`src/rtl/histogram_cdf_unit_pkg.sv`:
```
`default_nettype none
// ============================================================================
//  Module      : histo_pkg
//  Description : Shared defaults, derived widths and FSM state type for the
//                histogram CDF / equalization LUT generator.
//  Revision    : 1.0 - initial release
// ============================================================================
package histo_pkg;

    localparam int BINS     = 256;
    localparam int BIN_W    = 16;
    localparam int PIX_LOG2 = 14;
    localparam int OUT_W    = 8;

    // One extra bit so a full image (exactly 2^PIX_LOG2 pixels) fits.
    localparam int CDF_W    = PIX_LOG2 + 1;

    typedef enum logic [2:0] {
        IDLE = 3'd0,
        RD   = 3'd1,
        ACC  = 3'd2,
        EMIT = 3'd3,
        DONE = 3'd4
    } cdf_state_t;

endpackage
`default_nettype wire

```
`src/rtl/histogram_cdf_unit_lut_scale.sv`:
```
`default_nettype none
// ============================================================================
//  Module      : lut_scale
//  Description : Maps a cumulative pixel count onto an output level:
//                floor(cdf * (2^OUT_W-1) / 2^PIX_LOG2), clamped to full scale.
//  Revision    : 1.0 - initial release
// ============================================================================
module lut_scale #(
    parameter int CDF_W    = histo_pkg::CDF_W,
    parameter int OUT_W    = histo_pkg::OUT_W,
    parameter int PIX_LOG2 = histo_pkg::PIX_LOG2
) (
    input  logic [CDF_W-1:0] i_cdf,
    output logic [OUT_W-1:0] o_level
);

    localparam int               c_PROD_W = CDF_W + OUT_W;
    localparam logic [OUT_W-1:0] c_MAX    = '1;

    logic [c_PROD_W-1:0] w_prod;
    logic [c_PROD_W-1:0] w_shift;

    // Full-width product, floor-divide by the pixel count, then clamp; the
    // clamp only engages when the cdf exceeds a full image (corrupt input).
    always_comb begin
        w_prod  = c_PROD_W'(i_cdf) * c_PROD_W'(c_MAX);
        w_shift = w_prod >> PIX_LOG2;
        o_level = (w_shift > c_PROD_W'(c_MAX)) ? c_MAX : w_shift[OUT_W-1:0];
    end

endmodule
`default_nettype wire

```
`src/rtl/histogram_cdf_unit.sv`:
```
`default_nettype none
// ============================================================================
//  Module      : histogram_cdf_unit
//  Description : Walks the 256 histogram bins, accumulates a saturating CDF
//                and streams the scaled equalization LUT over valid/ready.
//  Revision    : 1.0 - initial release
// ============================================================================
module histogram_cdf_unit
    import histo_pkg::*;
#(
    parameter int BINS     = histo_pkg::BINS,
    parameter int BIN_W    = histo_pkg::BIN_W,
    parameter int PIX_LOG2 = histo_pkg::PIX_LOG2,
    parameter int OUT_W    = histo_pkg::OUT_W
) (
    input  logic                     clk,
    input  logic                     reset,
    input  logic                     start,
    output logic [$clog2(BINS)-1:0]  bin_addr,
    input  logic [BIN_W-1:0]         bin_data,
    output logic                     lut_valid,
    input  logic                     lut_ready,
    output logic [$clog2(BINS)-1:0]  lut_addr,
    output logic [OUT_W-1:0]         lut_data,
    output logic                     busy,
    output logic                     done
);

    localparam int c_AW    = $clog2(BINS);
    localparam int c_CDF_W = PIX_LOG2 + 1;
    // Sum must hold the larger operand plus a carry so saturation is exact.
    localparam int c_SUM_W = ((c_CDF_W > BIN_W) ? c_CDF_W : BIN_W) + 1;

    localparam logic [c_CDF_W-1:0] c_CDF_ONES = '1;
    localparam logic [c_AW-1:0]    c_LAST     = c_AW'(BINS - 1);

    cdf_state_t          r_state;
    cdf_state_t          w_state_nxt;
    logic [c_AW-1:0]     r_addr;
    logic [c_CDF_W-1:0]  r_cdf;
    logic [c_SUM_W-1:0]  w_sum;
    logic [c_CDF_W-1:0]  w_cdf_nxt;
    logic [OUT_W-1:0]    w_level;
    logic                r_lut_valid;
    logic [c_AW-1:0]     r_lut_addr;
    logic [OUT_W-1:0]    r_lut_data;
    logic                w_handshake;
    logic                w_last;

    assign bin_addr    = r_addr;
    assign lut_valid   = r_lut_valid;
    assign lut_addr    = r_lut_addr;
    assign lut_data    = r_lut_data;
    assign w_handshake = r_lut_valid & lut_ready;
    assign w_last      = (r_addr == c_LAST);

    // Saturating CDF accumulation of the bin word returned by the memory.
    always_comb begin
        w_sum     = c_SUM_W'(r_cdf) + c_SUM_W'(bin_data);
        w_cdf_nxt = (w_sum > c_SUM_W'(c_CDF_ONES)) ? c_CDF_ONES
                                                   : w_sum[c_CDF_W-1:0];
    end

    lut_scale #(
        .CDF_W    (c_CDF_W),
        .OUT_W    (OUT_W),
        .PIX_LOG2 (PIX_LOG2)
    ) u_lut_scale (
        .i_cdf    (w_cdf_nxt),
        .o_level  (w_level)
    );

    // FSM state register.
    always_ff @(posedge clk or negedge reset) begin
        if (!reset) begin
            r_state <= IDLE;
        end else begin
            r_state <= w_state_nxt;
        end
    end

    // Next-state decode plus the status outputs derived from the state.
    always_comb begin
        w_state_nxt = r_state;
        busy        = (r_state != IDLE);
        done        = 1'b0;
        case (r_state)
            IDLE: if (start) w_state_nxt = RD;
            RD:   w_state_nxt = ACC;
            ACC:  w_state_nxt = EMIT;
            EMIT: if (w_handshake) w_state_nxt = w_last ? DONE : RD;
            DONE: begin
                done        = 1'b1;
                w_state_nxt = IDLE;
            end
            default: w_state_nxt = IDLE;
        endcase
    end

    // Address counter, CDF register and the registered LUT output port.
    always_ff @(posedge clk or negedge reset) begin
        if (!reset) begin
            r_addr      <= '0;
            r_cdf       <= '0;
            r_lut_valid <= 1'b0;
            r_lut_addr  <= '0;
            r_lut_data  <= '0;
        end else begin
            case (r_state)
                IDLE: begin
                    if (start) begin
                        r_addr <= '0;
                        r_cdf  <= '0;
                    end
                end
                ACC: begin
                    r_cdf       <= w_cdf_nxt;
                    r_lut_data  <= w_level;
                    r_lut_addr  <= r_addr;
                    r_lut_valid <= 1'b1;
                end
                EMIT: begin
                    if (w_handshake) begin
                        r_lut_valid <= 1'b0;
                        if (!w_last) r_addr <= r_addr + 1'b1;
                    end
                end
                default: ;
            endcase
        end
    end

endmodule
`default_nettype wire

```
`config.mk`:
```
export PLATFORM = ihp-sg13g2
export DESIGN_NAME = histogram_cdf_unit
export DESIGN_NICKNAME = d
export VERILOG_FILES = /design/src/rtl/histogram_cdf_unit_pkg.sv /design/src/rtl/histogram_cdf_unit_lut_scale.sv /design/src/rtl/histogram_cdf_unit.sv
export SDC_FILE = /design/constraint.sdc
export NUM_CORES = 1
export LEC_CHECK = 0
export ABC_AREA = 0
export BUFFER_PORTS_ARGS = -buffer_cell sg13g2_buf_2
export CAP_MARGIN = 20
export CORE_UTILIZATION = 49
export CTS_CLUSTER_DIAMETER = 200
export DETAILED_ROUTE_END_ITERATION = 10
export PLACE_DENSITY = 0.71
export SETUP_SLACK_MARGIN = 0.5
export SLEW_MARGIN = 5
export SYNTH_ARGS = -nofsm -noshare
export SYNTH_HDL_FRONTEND = slang
export SYNTH_HIERARCHICAL = 1
export SYNTH_SLANG_ARGS = --single-unit
```
`constraint.sdc`:
```
create_clock -name clk -period 4 [get_ports clk]
set_clock_uncertainty 0.15 [all_clocks]
set_input_delay 0.2 -clock clk [delete_from_list [all_inputs] [get_ports clk]]
set_output_delay 0.2 -clock clk [all_outputs]
set_load 0.01 [all_outputs]
```
## Word-level counts from Yosys, hierarchy flattened

Index checks and enable logic that the tools add are counted.

- Logic and storage cells: 44
- Bits in registers: 43
- Input bits: 20

- Magnitude comparators: 2
- Equal/unequal tests: 8
- Multipliers: 1
- Add/subtract/negate cells: 2
- Reductions and logical operators: 9
- Muxes and demuxes: 15
- Bitwise gates (word level): 1

Operator list:

| operator | number |
|---|---|
| 2-to-1 mux 8 bit | 4 |
| 2-to-1 mux 15 bit | 2 |
| case mux 15 bit (2 select lines) | 1 |
| multiplier 15 x 8 -> 23 bit (second input constant) | 1 |
| adder 15 x 16 -> 17 bit | 1 |
| greater-than comparator 17 x 15 -> 1 bit (second input constant) | 1 |
| case mux 8 bit (2 select lines) | 1 |
| case mux 3 bit (4 select lines) | 1 |
| greater-than comparator 9 x 8 -> 1 bit (second input constant) | 1 |
| 2-to-1 mux 3 bit | 3 |
| adder 8 x 1 -> 8 bit (second input constant) | 1 |
| == test 8 bit (second input constant) | 1 |
| == test 3 x 2 -> 1 bit (second input constant) | 2 |
| inequality test 2 bit (second input constant) | 3 |
| AND reduction 2 bit | 3 |
| nonzero test 2 bit | 3 |
| AND reduction 4 bit | 1 |
| == test 3 x 1 -> 1 bit (second input constant) | 1 |
| == test 3 bit (second input constant) | 1 |
| zero test 3 bit | 1 |
| nonzero test 3 bit | 1 |
| 2-to-1 mux 1 bit | 2 |
| case mux 1 bit (2 select lines) | 1 |
| bitwise AND 1 bit | 1 |

## Depth between registers and ports, before layout

Gate-level depths: netlist (run 1).

- Depth after elaboration: 6
- Depth in mapped cells: 32

## By module

The synthesis (run 1) kept the hierarchy.

By module, submodules not included:

| module | cells an instance | area each (um^2) | sequential area each (um^2) | times used |
|---|---|---|---|---|
| lut_scale | 811 | 8149.4 | 0.0 | 1 |
| histogram_cdf_unit | 360 | 5263.5 | 2106.5 | 1 |

## Worst setup path before layout (run 1)

Ideal clock, no wire load.

- Kind: reg2reg
- From: register r_cdf[1]
- To: register r_lut_data[4] (netlist: lut_data[4])
- Arrival: 3677 ps
- Setup time: 122 ps
- Data required time: 3728 ps
- Setup slack: 51 ps
- Buffers on the path: 5
- Stages on the path, launching flop included: 30
- Cells stage by stage: dfrbpq_1 > a22oi_1 > or3_1 > nand3_1 > buf_2 > nand4_1 > a21oi_2 > a21o_1 > nand2_1 > buf_2 > nand2_1 > buf_8 > xor2_1 > xnor2_1 > a221oi_1 > o21ai_1 > xor2_1 > nand2_1 > a21o_1 > buf_1 > nand2_1 > a221oi_1 > nand2b_1 > nor3_1 > nor4_2 > a221oi_1 > o21ai_1 > buf_2 > nand4_1 > mux2_1

- Cells in the longest elaborated chain, start to end: 6

RTL lines:

| element | line | RTL |
|---|---|---|
| start, declared | histogram_cdf_unit.sv:40 | `logic [c_CDF_W-1:0] r_cdf;` |
| start signal, assigned | histogram_cdf_unit.sv:117 | `r_cdf <= w_cdf_nxt;` |
| adder 15 x 16 -> 17 bit * | histogram_cdf_unit.sv:59 | `w_sum = c_SUM_W'(r_cdf) + c_SUM_W'(bin_data);` |
| greater-than comparator 17 x 15 -> 1 bit | histogram_cdf_unit.sv:60 | `w_cdf_nxt = (w_sum > c_SUM_W'(c_CDF_ONES)) ? c_CDF_ONES` |
| 2-to-1 mux 15 bit * | histogram_cdf_unit.sv:60 |  |
| net w_cdf_nxt[6] | histogram_cdf_unit.sv:42 | `logic [c_CDF_W-1:0] w_cdf_nxt;` |
| multiplier 15 x 8 -> 23 bit * | histogram_cdf_unit_lut_scale.sv:26 | `w_prod = c_PROD_W'(i_cdf) * c_PROD_W'(c_MAX);` |
| greater-than comparator 9 x 8 -> 1 bit | histogram_cdf_unit_lut_scale.sv:28 | `o_level = (w_shift > c_PROD_W'(c_MAX)) ? c_MAX : w_shift[OUT_W-1:0];` |
| 2-to-1 mux 8 bit * | histogram_cdf_unit_lut_scale.sv:28 |  |
| net w_level[4] | histogram_cdf_unit.sv:43 | `logic [OUT_W-1:0] w_level;` |
| end signal, assigned | histogram_cdf_unit.sv:118 | `r_lut_data <= w_level;` |
| end, declared | histogram_cdf_unit.sv:46 | `logic [OUT_W-1:0] r_lut_data;` |

The timed path passes the listed nets; every way through them passes the cells marked *.
A chain may end at the register's enable or synchronous reset.

## Final worst setup path (run 1)

- From: register r_cdf[10]
- To: register r_lut_data[5] (netlist: lut_data[5])

The elaborated chain is that of the path after synthesis.

==> impl_results.md, run 1 <==
* Synth area leader: dfrbpq_1
* Synth cell types at 36
* Syn avg cell area at 11.5 um2
* Drt drc at 0
* Layout cell share with drive strength beyond 1 at 0.139
* R2R setup slack at -0.31 ns
* Tap cells at 0
* Most used cell, CP: xnor2_1
* Detailed-placement wirelength estimate at 27500 um
* Most area-consuming cells after synthesis: dfrbpq_1, xnor2_1, a21oi_1
* CORE AREA at 26800 um2
* Hold Crit Depth at 2
* Final setup viols at 22
* Global Route Usage Sum at 0.118
* Final period util at 1.08
* Max-Cap Viols at 0
* Drt wl/cell at 21.4 um
* Final Instance Area at 17900 um2
* Placed cells at 1560
* Most used flip-flop cell after synthesis: dfrbpq_1
* Fin crit period at 4.31 ns
* Final WL at 35900 um
* Crit path buf inv count at 7
* Final setup margin at -0.307 ns
* Starting Density at 0.500
* Final core utilization at 0.669
* Worst Path Required at 3.91 ns
* Routed vias/inst at 6.13
* Post-route ant nets at 0
* Bufs on Longest Clock Path at 2
* Cells after Synth at 1171
* CP delay by family, top: simple AND/OR/NAND/NOR gates
* Largest net degree at the start of global routing at 9
* Source of the worst hold timing path: start
* Critical path class: flip-flop to flip-flop
* Most common cell in the netlist: nand2_1
* Worst-skew pair later-pin latency at 0.18 ns
* P&R area growth vs syn at 33.8%
* Vias in the first global route at 9526
* I/O Pins at 47
* Fillers at 1479
* RR Startpoint: r_cdf[10]
* Finished Layout Cells at 1674
* Hold Crit Endpoint: bin_addr[7]
* Max-fanout violation count at 0
* Synth Warn # at 4
* CTS tree: done
* Clock Tree Root: buf_8
* First drt pass iteration count at 5
* Die Span Y at 200 um
* Final hold violations at 0
* Net Count, Synth at 1191
* Synthesized cell area at 13400 um2
* GP Congestion at 0.495
* Slew Limit Headroom at 0.782
* Initial antenna violation count at 0
* Fmax at 232 MHz
* DP Area at 16500 um2
* Worst-path clk slew at 0.03 ns
* Diodes inserted at 0
* Status: complete, but fails checks
* RSZ-0062 raised after global routing: yes
* Slowest cell on the critical path: nand4_1
* Crit start category: flip-flop
* Top-area cell type share of the netlist area at 0.157
* Gr ovfl total at 0
* Nets at 1689
* # rows at 43
* Slew Viols, Final at 0
* Die ar. at 40200 um2
* Worst slew pin tran at 0.547 ns
* Crit Path Max Fanout at 7
* Htree depth at 3
* CP max stage delay at 0.20 ns
* Reg-to-reg critical path endpoint: lut_data[5]
* Initial detailed-routing violation count at 751
* Number of port buffers at 46
* Post-place setup slack at -0.205 ns
* Die W at 200 um
* Hold Path Class: input port to flip-flop
* Vias post-DR at 10300
* Most frequent cells after synthesis: nand2_1, nor2_1, a21oi_1, o21ai_1, xnor2_1
* CP Capture Type: flip-flop
* Crit path DAT at 4.22 ns
* Failing checks: negative setup slack
* Clock sink count at 43
* First-pass GRT wire length at 57400 um
* Sequential fraction of the synthesis area at 0.157
* Reg2reg path depth at 33
* Total CTS buffers at 9
* #FFs+latches synth at 43
## per-stage QoR
stage	hold slack, ns	setup TNS, ns
2_1_floorplan	0.122	0
3_3_place_gp	0.158	-0.349
3_5_place_dp	0.160	-1.11
4_1_cts	0.0427	-0.0573
5_1_grt	0.0508	-10.33
6_report	0.0460	-4.87
## logic make-up after synthesis
| logic type | after synthesis | synth area share |
|---|---|---|
| buffers and inverters | 123 | 0.0716 |
| xor gates and xnor gates | 131 | 0.142 |
| and+or+nand+nor | 533 | 0.351 |
| DFF | 43 | 0.157 |
| AOI/OAI and AO/OA | 310 | 0.237 |
| muxes | 31 | 0.0419 |
## registers in the layout, summed over array words and instances, names as in the netlist
| signal | count |
|---|---|
| r_cdf | 15 |
| bin_addr | 8 |
| lut_addr | 8 |
| lut_data | 8 |
| r_state | 3 |
| lut_valid | 1 |
## timing repair
| action | in CTS | in global routing |
|---|---|---|
| gates resized for setup | 61 | 39 |
| setup buffers | 82 | 16 |
| endpoints found under the setup margin | 8 | 22 |
| hold buffers | 0 | 0 |
| pin swaps | 72 | 52 |
## how the worst max path moves through the flow
stage                      from  cells past startpoint  slack (ns)     endpoint
floorplan              r_cdf[1]                     27        0.16  lut_data[4]
finish                r_cdf[10]                     33       -0.31  lut_data[5]
detailed placement  bin_data[1]                     30       -0.20  lut_data[5]
global placement    bin_data[1]                     30       -0.17  lut_data[5]
global route           r_cdf[1]                     34       -0.56  lut_data[5]
CTS                    r_cdf[1]                     30       -0.03  lut_data[5]
## per-layer routing
| metal | wire length, um | vias to the layer above | GRT usage |
|---|---|---|---|
| Metal5 | 24 | - | 0 |
| Metal4 | 2870 | 6 | 0.0120 |
| Metal2 | 18500 | 4602 | 0.308 |
| Metal1 | - | 5136 | - |
| Metal3 | 14500 | 514 | 0.168 |
## cell type report
class | instances | area (um2) | share of cell area
Inverter | 35 | 200 | 0.0111
Clock inverter | 5 | 27.2 | 0.00152
Timing Repair Buffer | 575 | 4730 | 0.264
Multi-Input combinational cell | 1005 | 10600 | 0.593
Sequential cell | 43 | 2110 | 0.118
Clock buffer | 11 | 227 | 0.0126
## placed cells by master (no fill, tap or decap), drive strengths merged, types with 14 or more instances in the layout
master / n
or2: 28
nand3: 58
mux2: 31
a22oi: 27
xor2: 38
and2: 29
a221oi: 29
nand4: 28
o21ai: 107
buf: 586
xnor2: 93
dfrbpq: 43
nand2b: 24
a21oi: 112
nor2b: 21
nor3: 39
inv: 40
a21o: 35
nor4: 21
nand3b: 14
nor2: 112
nand2: 131
## worst register-to-register path: cells and delay by family (launching register included)
family                 cells  stage delay (ns)
AO/OA/AOI/OAI              8             0.83
XOR/XNOR                   7             1.03
buffers and inverters      7             0.72
flip-flops                 1             0.19
multiplexers               1             0.11
AND/OR/NAND/NOR           10             1.18
Power of run 1 is left out: the tool's default activity adds up to more than one toggle a clock period on the data nets, which glitch-free logic cannot reach.
==> inputs of run 2 (changes only) <==
Settings changed: BUFFER_PORTS_ARGS -buffer_cell sg13g2_buf_2 to not set, DONT_BUFFER_PORTS set to 1, PLACE_DENSITY 0.71 to 0.69.
==> impl_results.md, run 2 (same netlist as run 1, synthesis figures left out) <==
* Routed vias/inst at 6.37 (+4.0%)
* Worst-path clk slew at 0.04 ns (about the same)
* Diodes inserted at 0 (unchanged)
* Drt drc at 0 (unchanged)
* # rows at 43 (unchanged)
* Critical path class: flip-flop to flip-flop
* Hold_ws at 0.0279 ns (-0.0181 ns)
* Final setup margin at -0.693 ns (-0.386 ns)
* Commonest non-fill, non-tap cell in the layout: buf_1
* Crit start category: flip-flop
* Die W at 200 um (unchanged)
* Most used cell, CP: buf_1
* Global Route Usage Sum at 0.115 (-0.00308)
* Layout cell share with drive strength beyond 1 at 0.0974 (-0.0418)
* CP max stage delay at 0.19 ns (about the same)
* Drt wl/cell at 23.0 um (+7.2%)
* Max reg flops at 15 (unchanged)
* Detailed-placement wirelength estimate at 25700 um (-6.3%)
* Post-route ant nets at 0 (unchanged)
* Hold Crit Depth at 2 (unchanged)
* Final hold violations at 0 (unchanged)
* Largest net degree at the start of global routing at 29 (+20)
* Worst-skew pair later-pin latency at 0.18 ns (about the same)
* Fin crit period at 4.69 ns (+0.386 ns)
* Vias post-DR at 9749 (-5.0%)
* Slowest cell on the critical path: dfrbpq_2
* Vias in the first global route at 9214 (-3.3%)
* Status: complete, but fails checks
* Fmax at 213 MHz (-8.2%)
* Slew Viols, Final at 0 (unchanged)
* Total CTS buffers at 9 (unchanged)
* Crit path DAT at 4.58 ns (+0.36 ns)
* Initial detailed-routing violation count at 819 (+9.1%)
* Gr ovfl total at 0 (unchanged)
* P&R area growth vs syn at 24.8%
* Worst slew pin tran at 0.556 ns (+0.00933 ns)
* Bufs on Longest Clock Path at 2 (unchanged)
* Slew Limit Headroom at 0.778 (-0.00372)
* Clock Tree Root: buf_8
* Register Area at 2110 um2 (unchanged)
* Die Span Y at 200 um (unchanged)
* Clock sink count at 43 (unchanged)
* Top reg by flops: r_cdf
* Max-Cap Viols at 0 (unchanged)
* RSZ-0062 raised after global routing: yes
* Number of port buffers at 0 (-100%)
* Reg2reg path depth at 54 (+64%)
* I/O Pins at 47 (unchanged)
* Tap cells at 0 (unchanged)
* Worst Path Required at 3.89 ns (-0.02 ns)
* Commonest cells after routing, fill and taps aside: buf_1, nand2_1, nor2_1, o21ai_1, a21oi_1
* Crit Path Max Fanout at 5 (-2)
* First-pass GRT wire length at 55800 um (-2.7%)
* Failing checks: negative setup slack
* Die ar. at 40200 um2 (unchanged)
* CP Capture Type: flip-flop
* Nets at 1547 (-8.4%)
* Max-fanout violation count at 0 (unchanged)
* Initial antenna violation count at 0 (unchanged)
* CTS tree: done
* Final setup viols at 9 (-59%)
* Hold Path Class: input port to flip-flop
* Final period util at 1.17 (+0.0964)
* R2R setup slack at -0.69 ns (-0.39 ns)
* Starting Density at 0.500 (unchanged)
* Final WL at 35200 um (-2.0%)
* First drt pass iteration count at 4 (-1)
* Area of the multi-input gates at 10500 um2 (-1.3%)
* Htree depth at 3 (unchanged)
* Fillers at 1557 (+5.3%)
* CORE AREA at 26800 um2 (unchanged)
* GP Congestion at 0.533 (+7.6%)
==> run 2: layout make-up <==
| type | instances | share of cell area |
|---|---|---|
| repair buffers | 433 | 0.220 |
| clock buffers | 9 | 0.0127 |
| flip-flops and latches | 43 | 0.126 |
| clock inverters | 5 | 0.00163 |
| multi-input cells | 1005 | 0.628 |
| inverters | 35 | 0.0116 |
==> run 2: stage by stage <==
step	setup slack (ns)	setup TNS, ns	util	area [um2]	cells
after floorplan	0.163	0	-	13500	1171
after global placement	-0.0699	-0.326	0.572	15300	1408
after detailed placement	-0.232	-1.56	0.572	15300	1408
after CTS	-0.0575	-0.220	0.607	16300	1502
after global routing	-0.824	-5.04	0.624	16700	1530
final	-0.693	-2.17	0.624	16700	1530
==> run 2: what timing repair did <==
action                                 4_1_cts  5_1_grt
setup buffers                               76       22
pin swaps                                   42       50
endpoints found under the hold margin       29        0
setup endpoints to repair                    8        9
resized for setup                           21       46
hold buffers                                 4        0
==> run 2: worst max-delay path, delay by kind of cell (launching register included) <==
kind / cells / cell delay (ns)
buffers and inverters: 46 / 3.29
DFF: 1 / 0.19
xor gates and xnor gates: 1 / 0.11
and+or+nand+nor: 5 / 0.55
AOI/OAI and AO/OA: 2 / 0.19
==> run 2: metal layers <==
metal / wire length [um] / up-vias / global-route usage
Metal5: 7 / - / 0
Metal4: 2810 / 6 / 0.0114
Metal3: 14800 / 424 / 0.172
Metal2: 17600 / 4452 / 0.289
Metal1: - / 4867 / -
==> run 2: path summary, 6_finish.rpt <==
check | start | to
setup reg to reg | r_cdf[1] | r_cdf[8]
hold / removal | start | r_cdf[14]
max in group asynchronous | reset | bin_addr[0]
min in group asynchronous | reset | r_cdf[1]
setup / recovery | r_cdf[1] | r_cdf[8]
hold reg to reg | r_state[2] | r_state[1]
Power of run 2 is left out for the same reason.
==> inputs of run 3 (changes only) <==
Settings changed: CTS_BUF_LIST set to sg13g2_buf_8, TNS_END_PERCENT set to 20.
==> impl_results.md, run 3 (same netlist as run 1, synthesis figures left out) <==
* Gr ovfl total at 0 (unchanged)
* Tap cells at 0 (unchanged)
* Global Route Usage Sum at 0.108 (-0.00649)
* Vias post-DR at 9500 (-2.6%)
* Hold Path Class: input port to flip-flop
* Clock Tree Root: buf_8
* Crit path DAT at 4.01 ns (-0.57 ns)
* Commonest cells after routing, fill and taps aside: buf_1, nand2_1, nor2_1, o21ai_1
* Drt drc at 0 (unchanged)
* Post-place setup slack at -0.218 ns (+0.0138 ns)
* RSZ-0062 raised after global routing: yes
* Worst slew pin tran at 0.432 ns (-0.124 ns)
* Slowest cell on the critical path: and4_1
* I/O Pins at 47 (unchanged)
* CP max stage delay at 0.20 ns (about the same)
* Starting Density at 0.500 (unchanged)
* Worst-path clk slew at 0.03 ns (about the same)
* Routed vias/inst at 6.20 (-2.7%)
* CTS tree: done
* First drt pass iteration count at 5 (+1)
* First-pass GRT wire length at 53200 um (-4.7%)
* Vias in the first global route at 9139 (-0.81%)
* Reg2reg path depth at 33 (-39%)
* Layout cell share with drive strength beyond 1 at 0.0978 (+0.000462)
* Clock sink count at 43 (unchanged)
* Total CTS buffers at 9 (unchanged)
* Die ar. at 40200 um2 (unchanged)
* Nets at 1548 (+0.065%)
* Number of port buffers at 0 (unchanged)
* Final period util at 1.03 (-0.148)
* Max-fanout violation count at 0 (unchanged)
* Final setup margin at -0.102 ns (+0.591 ns)
* Final WL at 32800 um (-6.9%)
* Worst-skew pair later-pin latency at 0.17 ns (about the same)
* Top reg by flops: r_cdf
* Initial antenna violation count at 0 (unchanged)
* Hold Crit Depth at 2 (unchanged)
* Slew Limit Headroom at 0.828 (+0.0495)
* Fillers at 1531 (-1.7%)
* P&R area growth vs syn at 24.5%
* Crit start category: flip-flop
* Post-route ant nets at 0 (unchanged)
* Critical path class: flip-flop to flip-flop
* Bufs on Longest Clock Path at 2 (unchanged)
* Status: complete, but fails checks
* Crit Path Max Fanout at 8 (+3)
* Die Span Y at 200 um (unchanged)
* Final hold violations at 0 (unchanged)
* Slew Viols, Final at 0 (unchanged)
* Hold_ws at 0.0270 ns (-0.000851 ns)
* Fin crit period at 4.10 ns (-0.591 ns)
* # rows at 43 (unchanged)
* Diodes inserted at 0 (unchanged)
* Die W at 200 um (unchanged)
* Drt wl/cell at 21.4 um (-7.0%)
* Largest net degree at the start of global routing at 22 (-24%)
* Detailed-placement wirelength estimate at 25900 um (+0.63%)
* Max-Cap Viols at 0 (unchanged)
* Worst Path Required at 3.91 ns (+0.02 ns)
* Failing checks: negative setup slack
* GP Congestion at 0.509 (-4.4%)
* Final setup viols at 8 (-1)
* CORE AREA at 26800 um2 (unchanged)
* Htree depth at 3 (unchanged)
* Max reg flops at 15 (unchanged)
* CP Capture Type: flip-flop
* Commonest non-fill, non-tap cell in the layout: buf_1
* Initial detailed-routing violation count at 778 (-5.0%)
* Fmax at 244 MHz (+14%)
run 3: cell type report:
class,count,area [um2],area share
clock buffer,9,212,0.0127
inverter,35,194,0.0116
timing repair buffer,434,3620,0.217
clock inverter,7,38.1,0.00228
sequential,43,2110,0.126
multi-input combinational,1005,10500,0.630
run 3: final timing paths:
| check | start | end | slack, ns |
|---|---|---|---|
| worst max-delay path | r_cdf[1] | lut_data[5] | -0.10 |
| worst min-delay path | start | r_cdf[14] | 0.03 |
| worst max register to register | r_cdf[1] | lut_data[5] | -0.10 |
| worst min register to register | r_state[2] | r_state[1] | 0.17 |
| max in group asynchronous | reset | bin_addr[2] | 2.56 |
| min in group asynchronous | reset | r_cdf[0] | 0.56 |
run 3: through the flow:
step	cell area, um2	setup TNS, ns	cells	util
6_report	16700	-0.541	1533	0.622
5_1_grt	16700	-3.21	1533	0.622
4_1_cts	16400	0	1513	0.612
3_5_place_dp	15600	-1.13	1446	0.583
3_3_place_gp	15600	-0.731	1446	0.583
2_1_floorplan	13500	0	1171	-
run 3: routing by layer:
| layer | up-vias | wire length [um] | track usage |
|---|---|---|---|
| Metal2 | 4303 | 16600 | 0.270 |
| Metal1 | 4854 | - | - |
| Metal3 | 337 | 14400 | 0.172 |
| Metal4 | 6 | 1760 | 0.000998 |
| Metal5 | - | 20 | 0 |
run 3: what timing repair did:
| item | in CTS | in global routing |
|---|---|---|
| hold buffers | 5 | 0 |
| pin swaps | 64 | 45 |
| setup endpoints to repair | 8 | 8 |
| endpoints found under the hold margin | 22 | 0 |
| gates resized for setup | 27 | 28 |
| gates cloned | 0 | 0 |
| setup buffers | 46 | 17 |
run 3: critical path: cells and delay by family, from the launching register on:
kind	cells	cell delay (ns)
compound gates	11	1.04
flops	1	0.19
mux	1	0.11
buf+inv	7	0.73
xor+xnor	6	0.80
simple gates	8	1.00
Power of run 3 is left out for the same reason.
